--- config.mk ---
export PLATFORM = ihp-sg13g2
export DESIGN_NAME = businterface_split_flat
export DESIGN_NICKNAME = d
export VERILOG_FILES = /design/src/rtl/businterface_split_if.sv /design/src/rtl/businterface_split.sv /design/src/flat_wrapper.sv
export SDC_FILE = /design/constraint.sdc
export NUM_CORES = 1
export LEC_CHECK = 0
export ABC_CLOCK_PERIOD_IN_PS = 1600
export BUFFER_PORTS_ARGS = -buffer_cell sg13g2_buf_4
export CAP_MARGIN = 0
export CORE_ASPECT_RATIO = 1.1
export CORE_MARGIN = 35
export CORE_UTILIZATION = 56
export CTS_BUF_LIST = sg13g2_buf_4 sg13g2_buf_8 sg13g2_buf_16
export CTS_CLUSTER_DIAMETER = 30
export DETAILED_ROUTE_END_ITERATION = 12
export PLACE_DENSITY = 0.8
export SLEW_MARGIN = 10
export SYNTH_ARGS = -nofsm -noshare
export SYNTH_HDL_FRONTEND = slang
export SYNTH_SLANG_ARGS = --single-unit
--- constraint.sdc ---
create_clock -name clock -period 1.6 [get_ports clock]
set_input_delay 0.08 -clock clock [delete_from_list [all_inputs] [get_ports clock]]
set_output_delay 0.08 -clock clock [all_outputs]
set_load 0.03 [all_outputs]
--- src/rtl/businterface_split_if.sv ---
// businterface_split shared encodings and bus-side bundle.
// master = bridge driving the bus, slave = bus target.
package businterface_split_pkg;
  localparam logic [1:0] CW_BYTE = 2'b00;
  localparam logic [1:0] CW_WORD = 2'b01;
  localparam logic [1:0] CW_LONG = 2'b10;
endpackage

interface businterface_split_if #(
  parameter int DATA_WIDTH = 32
);
  localparam int LANES = DATA_WIDTH / 8;
  localparam int LB    = $clog2(LANES);

  logic [31-LB:0]        address;
  logic [DATA_WIDTH-1:0] data_out;
  logic [DATA_WIDTH-1:0] data_in;
  logic [LANES-1:0]      data_strobes;
  logic                  read;
  logic                  write;
  logic                  ack;

  modport master (
    output address, data_out, data_strobes,
    output read, write,
    input  data_in, ack
  );

  modport slave (
    input  address, data_out, data_strobes,
    input  read, write,
    output data_in, ack
  );
endinterface

--- src/rtl/businterface_split.sv ---
// businterface_split: CPU-to-bus bridge, big-endian byte-lane steering.
// Macro BUSINTERFACE_MISALIGNED_SPLIT_EN enables two-beat misaligned access.
module businterface_split
  import businterface_split_pkg::*;
#(
  parameter int DATA_WIDTH     = 32,
  parameter int TIMEOUT_CYCLES = 15
) (
  input  logic        clock,
  input  logic        reset,
  input  logic [31:0] cpu_address,
  input  logic [1:0]  cpu_cycle_width,
  input  logic [31:0] cpu_data_out,
  output logic [31:0] cpu_data_in,
  input  logic        cpu_read,
  input  logic        cpu_write,
  output logic        cpu_ready,
  output logic        cpu_bus_error,
  businterface_split_if.master businterface
);

  localparam int LANES = DATA_WIDTH / 8;
  localparam int LB    = $clog2(LANES);
  localparam int CNTW  = $clog2(TIMEOUT_CYCLES + 1);
  localparam int AW    = 32 - LB;

`ifdef BUSINTERFACE_MISALIGNED_SPLIT_EN
  localparam bit SPLIT_EN = 1'b1;
`else
  localparam bit SPLIT_EN = 1'b0;
`endif

  typedef enum logic [1:0] {
    S_IDLE, S_BEAT1, S_BEAT2, S_DONE
  } state_t;

  function automatic int nbytes(
    input logic [1:0] cw
  );
    int n;
    unique case (cw)
      CW_BYTE: n = 1;
      CW_WORD: n = 2;
      CW_LONG: n = 4;
      default: n = 0;
    endcase
    return n;
  endfunction

  function automatic int lane_off(
    input logic [31:0] a
  );
    return int'(a & 32'(LANES - 1));
  endfunction

  // hi selects the part of the access that spills into the next beat
  function automatic logic [LANES-1:0] beat_strb(
    input logic [31:0] a,
    input logic [1:0]  cw,
    input logic        hi
  );
    logic [LANES-1:0] s;
    int pos;
    s = '0;
    for (int k = 0; k < 4; k++) begin
      pos = lane_off(a) + k;
      if (k < nbytes(cw) && ((pos >= LANES) == hi))
        s[LANES-1-(pos % LANES)] = 1'b1;
    end
    return s;
  endfunction

  function automatic logic [DATA_WIDTH-1:0] beat_wdata(
    input logic [31:0] a,
    input logic [1:0]  cw,
    input logic [31:0] d,
    input logic        hi
  );
    logic [DATA_WIDTH-1:0] w;
    int pos;
    int n;
    w = '0;
    n = nbytes(cw);
    for (int k = 0; k < 4; k++) begin
      pos = lane_off(a) + k;
      if (k < n && ((pos >= LANES) == hi))
        w[DATA_WIDTH-1-8*(pos % LANES) -: 8] = d[8*(n-1-k) +: 8];
    end
    return w;
  endfunction

  function automatic logic [31:0] beat_rdata(
    input logic [31:0]           a,
    input logic [1:0]            cw,
    input logic [DATA_WIDTH-1:0] bus,
    input logic                  hi
  );
    logic [31:0] r;
    int pos;
    int n;
    r = '0;
    n = nbytes(cw);
    for (int k = 0; k < 4; k++) begin
      pos = lane_off(a) + k;
      if (k < n && ((pos >= LANES) == hi))
        r[8*(n-1-k) +: 8] = bus[DATA_WIDTH-1-8*(pos % LANES) -: 8];
    end
    return r;
  endfunction

  function automatic logic need_split(
    input logic [31:0] a,
    input logic [1:0]  cw
  );
    return (lane_off(a) + nbytes(cw)) > LANES;
  endfunction

  function automatic logic misaligned(
    input logic [31:0] a,
    input logic [1:0]  cw
  );
    return ((cw == CW_WORD) && a[0]) ||
           ((cw == CW_LONG) && (a[1:0] != 2'b00));
  endfunction

  state_t state_q, state_d;
  logic [CNTW-1:0] cnt_q, cnt_d;
  logic [31:0] addr_q, wdata_q, acc_q, acc_d;
  logic [1:0]  cw_q;
  logic        wr_q;

  logic req, start_err, split_q, expire, beat_q;
  logic idle, hi, to_beat, src_wr;
  logic [31:0] src_addr, src_data, merged, din_d;
  logic [1:0]  src_cw;
  logic read_d, write_d, ready_d, err_d;
  logic [AW-1:0] addr_d;
  logic [LANES-1:0] strb_d;
  logic [DATA_WIDTH-1:0] dout_d;

  assign req       = cpu_read | cpu_write;
  assign start_err = (cpu_read & cpu_write) |
                     (nbytes(cpu_cycle_width) == 0) |
                     (!SPLIT_EN &&
                      misaligned(cpu_address, cpu_cycle_width));
  assign split_q   = SPLIT_EN && need_split(addr_q, cw_q);
  assign expire    = cnt_q == CNTW'(TIMEOUT_CYCLES - 1);
  assign beat_q    = (state_q == S_BEAT1) || (state_q == S_BEAT2);

  // state register
  always_ff @(posedge clock) begin
    if (reset) state_q <= S_IDLE;
    else       state_q <= state_d;
  end

  // next state: ack wins over a timeout expiring on the same edge
  always_comb begin
    state_d = state_q;
    unique case (state_q)
      S_IDLE:
        if (req) state_d = start_err ? S_DONE : S_BEAT1;
      S_BEAT1:
        if (businterface.ack)
          state_d = split_q ? S_BEAT2 : S_DONE;
        else if (expire)
          state_d = S_DONE;
      S_BEAT2:
        if (businterface.ack || expire) state_d = S_DONE;
      S_DONE:
        state_d = S_IDLE;
      default:
        state_d = S_IDLE;
    endcase
  end

  // next values of the registered outputs and datapath
  always_comb begin
    idle     = state_q == S_IDLE;
    src_addr = idle ? cpu_address     : addr_q;
    src_cw   = idle ? cpu_cycle_width : cw_q;
    src_data = idle ? cpu_data_out    : wdata_q;
    src_wr   = idle ? cpu_write       : wr_q;
    hi       = state_d == S_BEAT2;
    to_beat  = (state_d == S_BEAT1) || hi;
    read_d   = to_beat & ~src_wr;
    write_d  = to_beat & src_wr;
    addr_d   = '0;
    strb_d   = '0;
    dout_d   = '0;
    if (to_beat) begin
      addr_d = src_addr[31:LB] + AW'(hi);
      strb_d = beat_strb(src_addr, src_cw, hi);
      if (src_wr)
        dout_d = beat_wdata(src_addr, src_cw, src_data, hi);
    end
    merged = acc_q | beat_rdata(addr_q, cw_q,
                                businterface.data_in,
                                state_q == S_BEAT2);
    ready_d = state_d == S_DONE;
    err_d   = ready_d && (idle || !businterface.ack);
    din_d   = cpu_data_in;
    if (ready_d)
      din_d = (beat_q && businterface.ack && !wr_q) ?
              merged : 32'h0;
    acc_d = acc_q;
    if (idle)
      acc_d = '0;
    else if (beat_q && businterface.ack)
      acc_d = merged;
    cnt_d = (beat_q && state_d == state_q) ?
            cnt_q + CNTW'(1) : '0;
  end

  // request latch, beat counter and output registers
  always_ff @(posedge clock) begin
    if (reset) begin
      cnt_q                     <= '0;
      addr_q                    <= '0;
      wdata_q                   <= '0;
      cw_q                      <= '0;
      wr_q                      <= 1'b0;
      acc_q                     <= '0;
      cpu_data_in               <= '0;
      cpu_ready                 <= 1'b0;
      cpu_bus_error             <= 1'b0;
      businterface.read         <= 1'b0;
      businterface.write        <= 1'b0;
      businterface.address      <= '0;
      businterface.data_out     <= '0;
      businterface.data_strobes <= '0;
    end else begin
      if (idle && req) begin
        addr_q  <= cpu_address;
        wdata_q <= cpu_data_out;
        cw_q    <= cpu_cycle_width;
        wr_q    <= cpu_write;
      end
      cnt_q                     <= cnt_d;
      acc_q                     <= acc_d;
      cpu_data_in               <= din_d;
      cpu_ready                 <= ready_d;
      cpu_bus_error             <= err_d;
      businterface.read         <= read_d;
      businterface.write        <= write_d;
      businterface.address      <= addr_d;
      businterface.data_out     <= dout_d;
      businterface.data_strobes <= strb_d;
    end
  end

endmodule

--- src/flat_wrapper.sv ---
// flat-port wrapper written by rule: the top's interface ports become plain ports
module businterface_split_flat import businterface_split_pkg::*;
#(
  parameter int DATA_WIDTH     = 32,
  parameter int TIMEOUT_CYCLES = 15
)
  (clock, reset, cpu_address, cpu_cycle_width, cpu_data_out, cpu_data_in, cpu_read, cpu_write, cpu_ready, cpu_bus_error, businterface_address, businterface_data_out, businterface_data_strobes, businterface_read, businterface_write, businterface_data_in, businterface_ack);
  businterface_split_if #(.DATA_WIDTH(DATA_WIDTH)) businterface_i ();
  input  logic clock;
  input  logic reset;
  input  logic [31:0] cpu_address;
  input  logic [1:0] cpu_cycle_width;
  input  logic [31:0] cpu_data_out;
  output logic [31:0] cpu_data_in;
  input  logic cpu_read;
  input  logic cpu_write;
  output logic cpu_ready;
  output logic cpu_bus_error;
  output wire logic [$bits(businterface_i.address)-1:0] businterface_address;
  output wire logic [$bits(businterface_i.data_out)-1:0] businterface_data_out;
  output wire logic [$bits(businterface_i.data_strobes)-1:0] businterface_data_strobes;
  output wire logic [$bits(businterface_i.read)-1:0] businterface_read;
  output wire logic [$bits(businterface_i.write)-1:0] businterface_write;
  input wire logic [$bits(businterface_i.data_in)-1:0] businterface_data_in;
  input wire logic [$bits(businterface_i.ack)-1:0] businterface_ack;
  assign businterface_address = businterface_i.address;
  assign businterface_data_out = businterface_i.data_out;
  assign businterface_data_strobes = businterface_i.data_strobes;
  assign businterface_read = businterface_i.read;
  assign businterface_write = businterface_i.write;
  assign businterface_i.data_in = businterface_data_in;
  assign businterface_i.ack = businterface_ack;
  businterface_split #(.DATA_WIDTH(DATA_WIDTH), .TIMEOUT_CYCLES(TIMEOUT_CYCLES)) u_core (.clock(clock), .reset(reset), .cpu_address(cpu_address), .cpu_cycle_width(cpu_cycle_width), .cpu_data_out(cpu_data_out), .cpu_data_in(cpu_data_in), .cpu_read(cpu_read), .cpu_write(cpu_write), .cpu_ready(cpu_ready), .cpu_bus_error(cpu_bus_error), .businterface(businterface_i));
endmodule
==> impl_summary.md, run 1 <==
Status
The flow ran to the end, and the final reports show no timing, DRC or antenna violations.

Global route
The initial antenna violation count was 0. The number of global-route vias before repair is about 12000. Entering global routing, the biggest net connects 9 pins.

The first-pass GRT wire length is 88100 um. Global routing used 10.7% of the available tracks across all layers. Summed over all layers, the global routing overflow is 0.

Worst setup path
The worst setup path category is reg2reg. Across all register-to-register paths, the minimum setup slack is 40 ps. The highest fanout seen on the critical path is 8. The number of buffer and inverter stages on the critical path is 3.

In this run the critical register-to-register path is launched from u_core.state_q[1]$_SDFF_PP0_. The critical path startpoint category is a flip-flop. On the worst path, the slowest cell contributes a delay of 220 ps. The endpoint of the worst register-to-register path is u_core.businterface.address[29]$_SDFF_PP0_. Broken down by cell family, the worst path's largest delay share belongs to simple AND/OR/NAND/NOR gates. The slowest stage cell on the critical path is nand4_1.

Traced cell by cell, the critical path runs through nor2_2 > buf_8 > buf_2 > nand3_1 > a221oi_1 > nand4_1 > buf_2 > nor2_1 > o21ai_1. Among the stages of the critical path, the cell type that occurs most often is buf_2. Data on the critical path arrives at its endpoint at 1750 ps. The element type at the critical path end is a flip-flop. The worst-case reg-to-reg path depth is 9.

The worst endpoint required time is 1790 ps.

Floorplanning
Measured along the y axis, the die boundary spans between 200 and 300 um. The initial utilization of the core area, before any placement, comes to between 50% and 60%. The area of the core region is 37500 um2. 205 I/O pins were placed.

The die boundary width is 258 um. The total number of placement rows is 53. The floorplan step defined a die boundary enclosing 71200 um2. The well-tap cell count is 0.

Route
Wires add up to 59500 um. The remaining antenna violation count after routing is 0. The routed layout has 11900 vias.

After detailed routing, the average wire length per cell comes to around 31 um. The detailed-route vias per instance is 6.15. The detailed-routing iteration count for the pre-antenna-repair pass is 5. The detailed router's first-iteration violation count is 945.

In the routed design, unresolved DRC markers number 0.

Placement
At the end of routability-driven placement, the weighted congestion stood at between 0.5 and 0.6. In this run the tool buffered the top-level ports with roughly 200 buffer cells. The number of placed instances with taps included is approximately 1800.

After detailed placement, the total cell area comes to 26500 um2. The estimated wirelength of the detail-placed design is between 40000 and 50000 um.

Clocking
Counting the buffers created by CTS gives 62. The cell at the root of the clock tree is buf_8. The clock network latency to the later pin of the worst-skew pair is approximately 340 ps. The H-tree depth is 3. For this design, the sink count on the clock tree is 207. Clock-pin slew was measured on the worst setup and hold paths at 20 ps. The number of buffers between clock root and the deepest sink is 3. The clock tree from TritonCTS is done.

Logic synthesis
The average instance area after synthesis is 16.6 um2. The library cell with the largest summed area after synthesis is dfrbpq_1. The count of cell types in the netlist is 34. By area the synthesized netlist is led by dfrbpq_1 (47%), mux2_1 (13%), a21oi_1 (6.3%). In this run the cell area of the synthesized design comes to 21700 um2. Of the post-synthesis cell area, the dominant cell type holds approximately 47%. Counting every instance in the synthesized netlist gives around 1300. The share of the Yosys chip area taken by registers is 46.8%. In the synthesized netlist the dominant register cell turns out to be dfrbpq_1.

The number of flip-flops and latches in the synthesized netlist is 207. The total of warnings raised by yosys is 1. In the post-synthesis netlist, the cell with the most instances is dfrbpq_1.

The commonest cells after synthesis are dfrbpq_1 (207), nand2_1 (170), mux2_1 (152).

Cells and area
Fill cells in the final layout number 1296. The area overhead of the layout relative to synthesis is 44.9%. The number of inserted diodes is 0. Excluding fillers, the count of instances in the completed layout stands at 1941. Once layout is complete, the utilization of the core stands at 83.7%.

After the last flow step, the layout net total stands at about 2000. The layout cell share with drive strength beyond 1 is between 20% and 30%. Once layout is done, the placed cells without fillers occupy 31400 um2.

Worst hold path
The worst hold path passes through 5 cells. The start point of the worst hold path is cpu_read. The hold path endpoint is u_core.cpu_ready$_SDFF_PP0_. The tightest min-delay check is of the in2reg type.

STA
The number of max-fanout violations in the final report was 0. The total count of max-transition violations in the final report is 0. The highest achievable clock rate is 641 MHz. The transition at the pin with the smallest max-transition slack is 332 ps. The final-report setup violation count is 0. Hold is met by 193 ps. The worst-case clock skew is 18.4 ps. The worst-case headroom to the max-slew limit is between 80 and 90%. The final-layout setup total negative slack is 0 ps. The final critical delay including setup and external delays is between 1500 and 2000 ps. Dividing the final minimum period by the clock period gives 97.6%. The final-report hold violation count is 0.

Power
The part of the total power dissipated in sequential elements is slightly below 40%. The internal power summed over all cells is 15.3 mW. For this design the total switching power over the nets is 3.91 mW.

The static power due to leakage is approximately 690 nW. The share of total power dissipated in the clock network is 47.9%. Of the total power, the share spent switching nets is between 20% and 30%. For this design the ratio of total power to cell area is 612 nW/um2.

The maximum vdd ir drop is 13000 uV. Of the total power, combinational logic draws between 10% and 20%.

Flow run
Across the run, the number of max-cap violations was 0.
==> cells in the final DEF, fill, tap and decap left out, types with 36 or more instances in the layout <==
cell and instances:
dlygate4sd3_1 69, a22oi_1 63, nor2_1 97, buf_16 64
nand2_1 169, mux2_1 144, a21oi_1 150, buf_2 41
a21o_1 36, nand3_1 58, buf_1 93, buf_4 217
nor2b_1 60, tiehi 207, dfrbpq_1 206
==> through the flow <==
stage,setup slack [ps],power [mW]
after floorplan,125,9.01
after global placement,40.7,9.74
after detailed placement,-20.7,9.79
after CTS,7.38,19.1
after global routing,-9.37,19.6
final,39.0,19.2
==> flip-flops by register name (all words and copies together) (netlist names), 2 cells and up <==
name                              flops
u_core.businterface.data_strobes      4
u_core.wdata_q                       32
u_core.cpu_data_in                   32
u_core.businterface.address          30
u_core.addr_q                        32
u_core.acc_q                         32
u_core.cw_q                           2
u_core.cnt_q                          4
u_core.businterface.data_out         32
u_core.state_q                        2
==> layout make-up <==
cell class	count	area, um2	area share, %
clock buffers	84	3370	10.7
clock inverters	26	203	0.647
inverters	20	116	0.370
multi-input cells	967	10500	33.4
flip-flops and latches	207	10100	32.3
tie cells	207	1500	4.78
repair buffers	430	5560	17.7
==> timing repair <==
action / 4_1_cts / 5_1_grt
setup buffers: 1 / 6
endpoints found under the setup margin: 10 / 114
resized for setup: 4 / 56
pin swaps: 0 / 8
endpoints found under the hold margin: 71 / 0
hold buffers: 69 / 0
==> power groups by stage <==
stage | logic (mW) | registers [mW] | clock network [mW]
final | 2.56 | 7.45 | 9.19
after global routing | 2.74 | 7.46 | 9.44
after CTS | 2.45 | 7.44 | 9.18
after detailed placement | 2.30 | 7.49 | 0
after global placement | 2.26 | 7.48 | 0
after floorplan | 1.50 | 7.52 | 0
==> cell families (layout without fill, tap and decap cells) <==
| family | Yosys count | in the layout | share of synthesized area (%) |
|---|---|---|---|
| and+or+nand+nor | 491 | 491 | 18.9 |
| AOI/OAI and AO/OA | 290 | 290 | 13.4 |
| DFF | 207 | 207 | 46.8 |
| muxes | 160 | 160 | 14.1 |
| buffers and inverters | 134 | 560 | 4.99 |
| xor gates and xnor gates | 26 | 26 | 1.74 |
| other | 1 | 207 | 0.0335 |
==> routing by layer <==
layer	part of all wire (%)	routed length [um]	global-route usage (%)	up-vias
Metal1	-	-	-	5732
Metal2	53	31300	27.9	5661
Metal3	41	24300	15.4	536
Metal4	6.4	3810	0.638	6
Metal5	0.076	45	0	-
==> worst min-delay path, stage by stage <==
cell and delay [ps]:
buf_4 80, a21oi_1 90, a21oi_1 80, nor2_1 70, nor2_1 50
==> worst max-delay path by stage <==
stage / from / end / cells past startpoint
3_3_place_gp: u_core.state_q[1]$_SDFF_PP0_ / u_core.businterface.data_out[24]$_SDFF_PP0_ / 10
5_1_grt: u_core.state_q[0]$_SDFF_PP0_ / u_core.businterface.data_out[28]$_SDFF_PP0_ / 10
6_report: u_core.state_q[1]$_SDFF_PP0_ / u_core.businterface.address[29]$_SDFF_PP0_ / 9
4_1_cts: u_core.state_q[1]$_SDFF_PP0_ / u_core.businterface.data_out[29]$_SDFF_PP0_ / 10
2_1_floorplan: u_core.state_q[0]$_SDFF_PP0_ / u_core.businterface.address[23]$_SDFF_PP0_ / 9
3_5_place_dp: u_core.state_q[1]$_SDFF_PP0_ / u_core.businterface.data_out[29]$_SDFF_PP0_ / 10
Power figures use the tool's default switching activity.
==> inputs of run 2 (changes only) <==
ABC_AREA = 1   (was default)
PLACE_DENSITY = 0.81   (was 0.8)
SLEW_MARGIN = default   (was 10)
==> run 2 against run 1 <==
Compared with the run above:
- synthesized cell count rose by 11%
- the run now fails in global routing
- area after synthesis down 6.0%
==> impl_summary.md, run 2 <==
Floorplanning
The height of the die came to 270 um (was 276 um). The total number of placement rows came to 52 (was 53). The die boundary width came to 252 um (was 258 um). The count of boundary I/O pins is 205 (unchanged). The effective utilization at floorplan was 57.2% (was 57.8%).

Logic synthesis
The area share of the largest cell type after synthesis is 49.7% (was 46.8%). The number of flip-flops and latches in the synthesized netlist is 207 (unchanged). The count of cell types in the netlist is 27 (was 34). The area of the mapped netlist was 20400 um2 (was 21700 um2). Main area contributors after synthesis: dfrbpq_1 (50%), a21oi_1 (9.3%), o21ai_1 (8.5%) (was dfrbpq_1 (47%), mux2_1 (13%), a21oi_1 (6.3%)). The library cell with the largest summed area after synthesis is dfrbpq_1 (unchanged). The total of warnings raised by yosys was 1 (unchanged). Most instantiated cells after synthesis: a21oi_1 (208), dfrbpq_1 (207), o21ai_1 (191) (was dfrbpq_1 (207), nand2_1 (170), mux2_1 (152)). The share of synthesized area occupied by flip-flops and latches was 49.7% (was 46.8%).

The predominant post-synthesis flop cell is dfrbpq_1 (unchanged). The leading cell type by number of instances after synthesis is a21oi_1 (was dfrbpq_1). The post-synthesis cell count is 1453 (was 1309). The average instance area after synthesis was 14.0 um2 (was 16.6 um2).

Clocking
The total clock buffers created by CTS is 64 (was 62). The number of clock sinks is 207 (unchanged). The cell at the root of the clock tree was buf_8 (unchanged). The H-tree depth is 3 (unchanged). The number of buffers between clock root and the deepest sink came to 3 (unchanged).

Placement
The worst slack at placement is -515 ps (was -20.7 ps). The estimated wirelength of the detail-placed design is 43900 um (was 44200 um). The placer's final routability congestion estimate came to 0.560 (was 0.568).

The number of input and output port buffers inserted is 204 (unchanged).

Global route
The pin count of the biggest net entering global routing is 9. The initial antenna violation count is 1.

Status
The tool reported: "[ERROR DPL-0033] detailed placement checks failed during check placement". Result of the run: did not finish (was finished, final reports clean). The failing step is global routing.

STA
When the last timing repair stopped, the worst path ended at u_core.businterface.address[29]$_SDFF_PP0_/D. The kind of the worst endpoint is a register data pin.
[run 2: changes by cell type after synthesis, moves of 49 or more]
cell and delta:
a21oi_1 +58, inv_1 +152, mux2_1 -152, nand2b_1 +49, nor2_1 +70, o21ai_1 +156
[run 2: kinds of logic after synthesis]
| group | count (synthesis) | synth area share [%] |
|---|---|---|
| other cells | 1 | 0.0356 |
| buf+inv | 260 | 7.77 |
| simple gates | 514 | 20.2 |
| xor+xnor | 4 | 0.285 |
| compound gates | 467 | 21.9 |
| flops | 207 | 49.7 |
[run 2: per-stage QoR]
stage	std cells	setup TNS, ps	cell area (um2)	hold WS [ps]
after global placement	2122	-18950	27100	256
after floorplan	1659	-26040	21900	145
after detailed placement	2122	-23340	27100	259
after CTS	2338	-12710	32800	5.39
[run 2: what timing repair did]
item,4_1_cts
cloned,0
endpoints found under the setup margin,120
pin swaps,31
resized for setup,158
hold endpoints to repair,64
setup buffers,93
hold buffers,62
==> inputs of run 3 (changes only) <==
CORE_ASPECT_RATIO = default   (was 1.1)
CORE_UTILIZATION = 40   (was 56)
CTS_BUF_LIST = default   (was sg13g2_buf_4 sg13g2_buf_8 sg13g2_buf_16)
CTS_CLUSTER_DIAMETER = default   (was 30)
PLACE_DENSITY = default   (was 0.81)
PLACE_DENSITY_LB_ADDON = 0.15   (was default)
==> run 3 against run 2 <==
Compared with the run above:
- the flow now finishes, with violations (setup timing)
- synthesized cell count is the same
- area after synthesis is the same
==> impl_summary.md, run 3 <==
Status
Result of the run: finished, violations left (was did not finish). The final reports fail on setup timing.

Global route
The residual overflow from global routing is 0. The number of global-route vias before repair came to 12100. Global routing used under 10% of the available tracks across all layers.

Entering global routing, the biggest net connects 9 pins. The initial antenna violation count is 0. The first-pass GRT wire length is roughly 83000 um.

Logic synthesis
The library cell with the largest summed area after synthesis is dfrbpq_1 (unchanged). The share of synthesized area occupied by flip-flops and latches is 49.7% (unchanged). The total of warnings raised by yosys is 1 (unchanged).

Main area contributors after synthesis: dfrbpq_1 (50%), a21oi_1 (9.3%), o21ai_1 (8.5%) (unchanged). The compound-cell area share of the yosys netlist was 21.9% (unchanged). Most instantiated cells after synthesis: a21oi_1 (208), dfrbpq_1 (207), o21ai_1 (191) (unchanged).

The multiplexer fraction of the synthesized cell area is 0% (unchanged). The number of flip-flops and latches in the synthesized netlist is 207 (unchanged). The count of cell types in the netlist is 27 (unchanged). The largest family of logic cells by synthesized area is compound AO/OA/AOI/OAI gates (unchanged). The post-synthesis cell count is 1453 (unchanged). The area share of the largest cell type after synthesis came to 49.7% (unchanged). The average instance area after synthesis is 14.0 um2 (unchanged).

The leading cell type by number of instances after synthesis was a21oi_1 (unchanged). The area of the mapped netlist came to 20400 um2 (unchanged). The xor-xnor portion of the synthesized cell area is 0.285% (unchanged).

The simple-gate area share of the yosys netlist was 20.2% (unchanged). The predominant post-synthesis flop cell is dfrbpq_1 (unchanged).

STA
The worst-case clock skew is ~17 ps. Setup total negative slack on the finished layout was measured at -10750 ps. The smallest clock period supported by the final layout is computed as 2130 ps. Final hold analysis gives a worst-case slack of 22.3 ps. The final-report hold violation count was 0.

The transition at the pin with the smallest max-transition slack is 400 ps. Setup repair after global routing could not meet its margin everywhere. The number of max-fanout violations in the final report is 0. The worst path uses 133% of the clock period. The total count of max-transition violations in the final report is 0. The worst-case headroom to the max-slew limit is 84.1%.

Setup violations remaining at the end of the flow were counted as 55. The highest achievable clock rate is 470 MHz. The setup slack of the critical path after layout is -528 ps.

Power
The static power due to leakage is 1360 nW. Total power for the finished layout comes to roughly 18 mW. The maximum vdd ir drop is 18100 uV. In this run the power density over the cells is roughly 570 nW/um2.

Route
The detailed-routing iteration count for the pre-antenna-repair pass is 4. For this run, design rule violations remaining after detail routing come to 0. In the routed layout, each cell is associated on average with a via count of about 5.3. The detailed router finished its first iteration with 473 violations. For this block, the routed nets add up to ~56000 um of wire. In this run the remaining antenna-violating nets after routing total 0.

After detailed routing, the average wire length per cell comes to 24.5 um. The routed layout has 12100 vias.

Placement
The placer's final routability congestion estimate is 0.552 (was 0.560). The number of placed instances with taps included is 2119 (was 2122). The estimated wirelength of the detail-placed design is 44600 um (was 43900 um). The number of input and output port buffers inserted was 204 (unchanged).

Floorplanning
The die boundary width is 296 um (was 252 um). The count of boundary I/O pins is 205 (unchanged). The effective utilization at floorplan was 41.2% (was 57.2%).

After floorplanning, the core was sized to cover 49500 um2. The area of the die is just under 90000 um2. The well-tap cell count is 0. The total number of placement rows was 58 (was 52). The height of the die came to 296 um (was 270 um).

Worst setup path
The worst setup path category is reg2reg. The element type at the critical path end is a flip-flop. Of all nets on the critical path, the largest fanout is 4. The worst setup path is launched from a flip-flop. STA puts the critical path data required time at 1790 ps.

At the worst endpoint, the arrival time is between 2000 and 2500 ps.

Clocking
The number of clock sinks is 207 (unchanged). Clock-pin slew was measured on the worst setup and hold paths at 30 ps. The H-tree depth was 2 (was 3). TritonCTS built the clock tree. The cell at the root of the clock tree is buf_8 (unchanged). The total clock buffers created by CTS is 31 (was 64).

Clock latency on the worst-skew pair, taken at its later pin, is between 300 and 400 ps. The number of buffers between clock root and the deepest sink is 3 (unchanged).

Cells and area
Once layout is complete, the cells apart from fillers number 2279. The number of antenna diodes in the final layout is 0. Leaving out fill and tap cells, the most frequent cell in the layout is buf_1. Compared with the post-synthesis result, the final layout area differs by 54.3%. The net count of the finished layout is 2381. In the layout the commonest cells are buf_1 (267), buf_4 (219), tiehi (207). The layout cell share with drive strength beyond 1 is 22.1%.

Flow run
The max-capacitance violation count is 0.

Worst hold path
The type of the tightest min-delay check is in2reg.
-- run 3: cell counts after synthesis --
Identical to the previous run, type by type.
-- run 3: cells by family after synthesis --
family	Yosys count
simple gates	514
compound gates	467
buf+inv	260
flops	207
xor+xnor	4
other cells	1
-- run 3: worst max-delay path, cell delays in order, from the launching register on --
cell      delay, ps
dfrbpq_2        190
nor2_2           60
o21ai_1          60
nand4_1         200
nor3_2          120
nand4_1         150
nor3_2          120
nand3_1         130
nor3_2          120
nand3_1         130
nor3_2          110
nand3_1         160
nor3_2          160
nand3_1         120
nand2_1          60
nand2_1          50
nor2b_1          50
-- run 3: area by class of cell --
type | instances | area, um2
Clock buffer | 33 | 1390
Clock inverter | 1 | 5.44
Fill cell | 2610 | 18000
Inverter | 172 | 998
Multi-Input combinational cell | 985 | 9070
Sequential cell | 207 | 10100
Tie cell | 207 | 1500
Timing Repair Buffer | 674 | 8350
-- run 3: path summary, 6_finish.rpt --
path | endpoint | slack, ps | depth (start not counted) | startpoint
max | u_core.businterface.address[29]$_SDFF_PP0_ | -530 | 16 | u_core.state_q[1]$_SDFF_PP0_
min | u_core.wdata_q[20]$_SDFFE_PP0P_ | 20 | 3 | cpu_data_out[20]
max reg2reg | u_core.businterface.address[29]$_SDFF_PP0_ | -530 | 16 | u_core.state_q[1]$_SDFF_PP0_
min reg2reg | u_core.addr_q[20]$_SDFFE_PP0P_ | 290 | 2 | u_core.addr_q[20]$_SDFFE_PP0P_
-- run 3: per-stage QoR --
stage / utilization [%] / cell area (um2) / setup WS [ps]
6_report: 63.6 / 31500 / -528
5_1_grt: 63.6 / 31500 / -725
4_1_cts: 62.1 / 30700 / -529
3_5_place_dp: 54.7 / 27000 / -551
3_3_place_gp: 54.7 / 27000 / -526
2_1_floorplan: - / 21900 / -674
-- run 3: layer usage --
layer	global-route usage [%]	vias to the layer above	routed length, um
Metal5	0.0502	-	92
Metal4	0.0573	4	1470
Metal3	13.6	253	25500
Metal2	18.9	5446	28900
Metal1	-	6416	-
-- run 3: where the power goes --
part	internal (mW)	switching (mW)
combinational	2.65	3.11
sequential	7.82	0.151
clock	2.76	1.51
total	13.2	4.77
-- run 3: repair_timing --
action,in CTS,in global routing
gates resized for setup,167,105
hold buffers,62,0
pin swaps,60,75
endpoints found under the setup margin,94,109
hold endpoints to repair,65,0
setup buffers,47,29
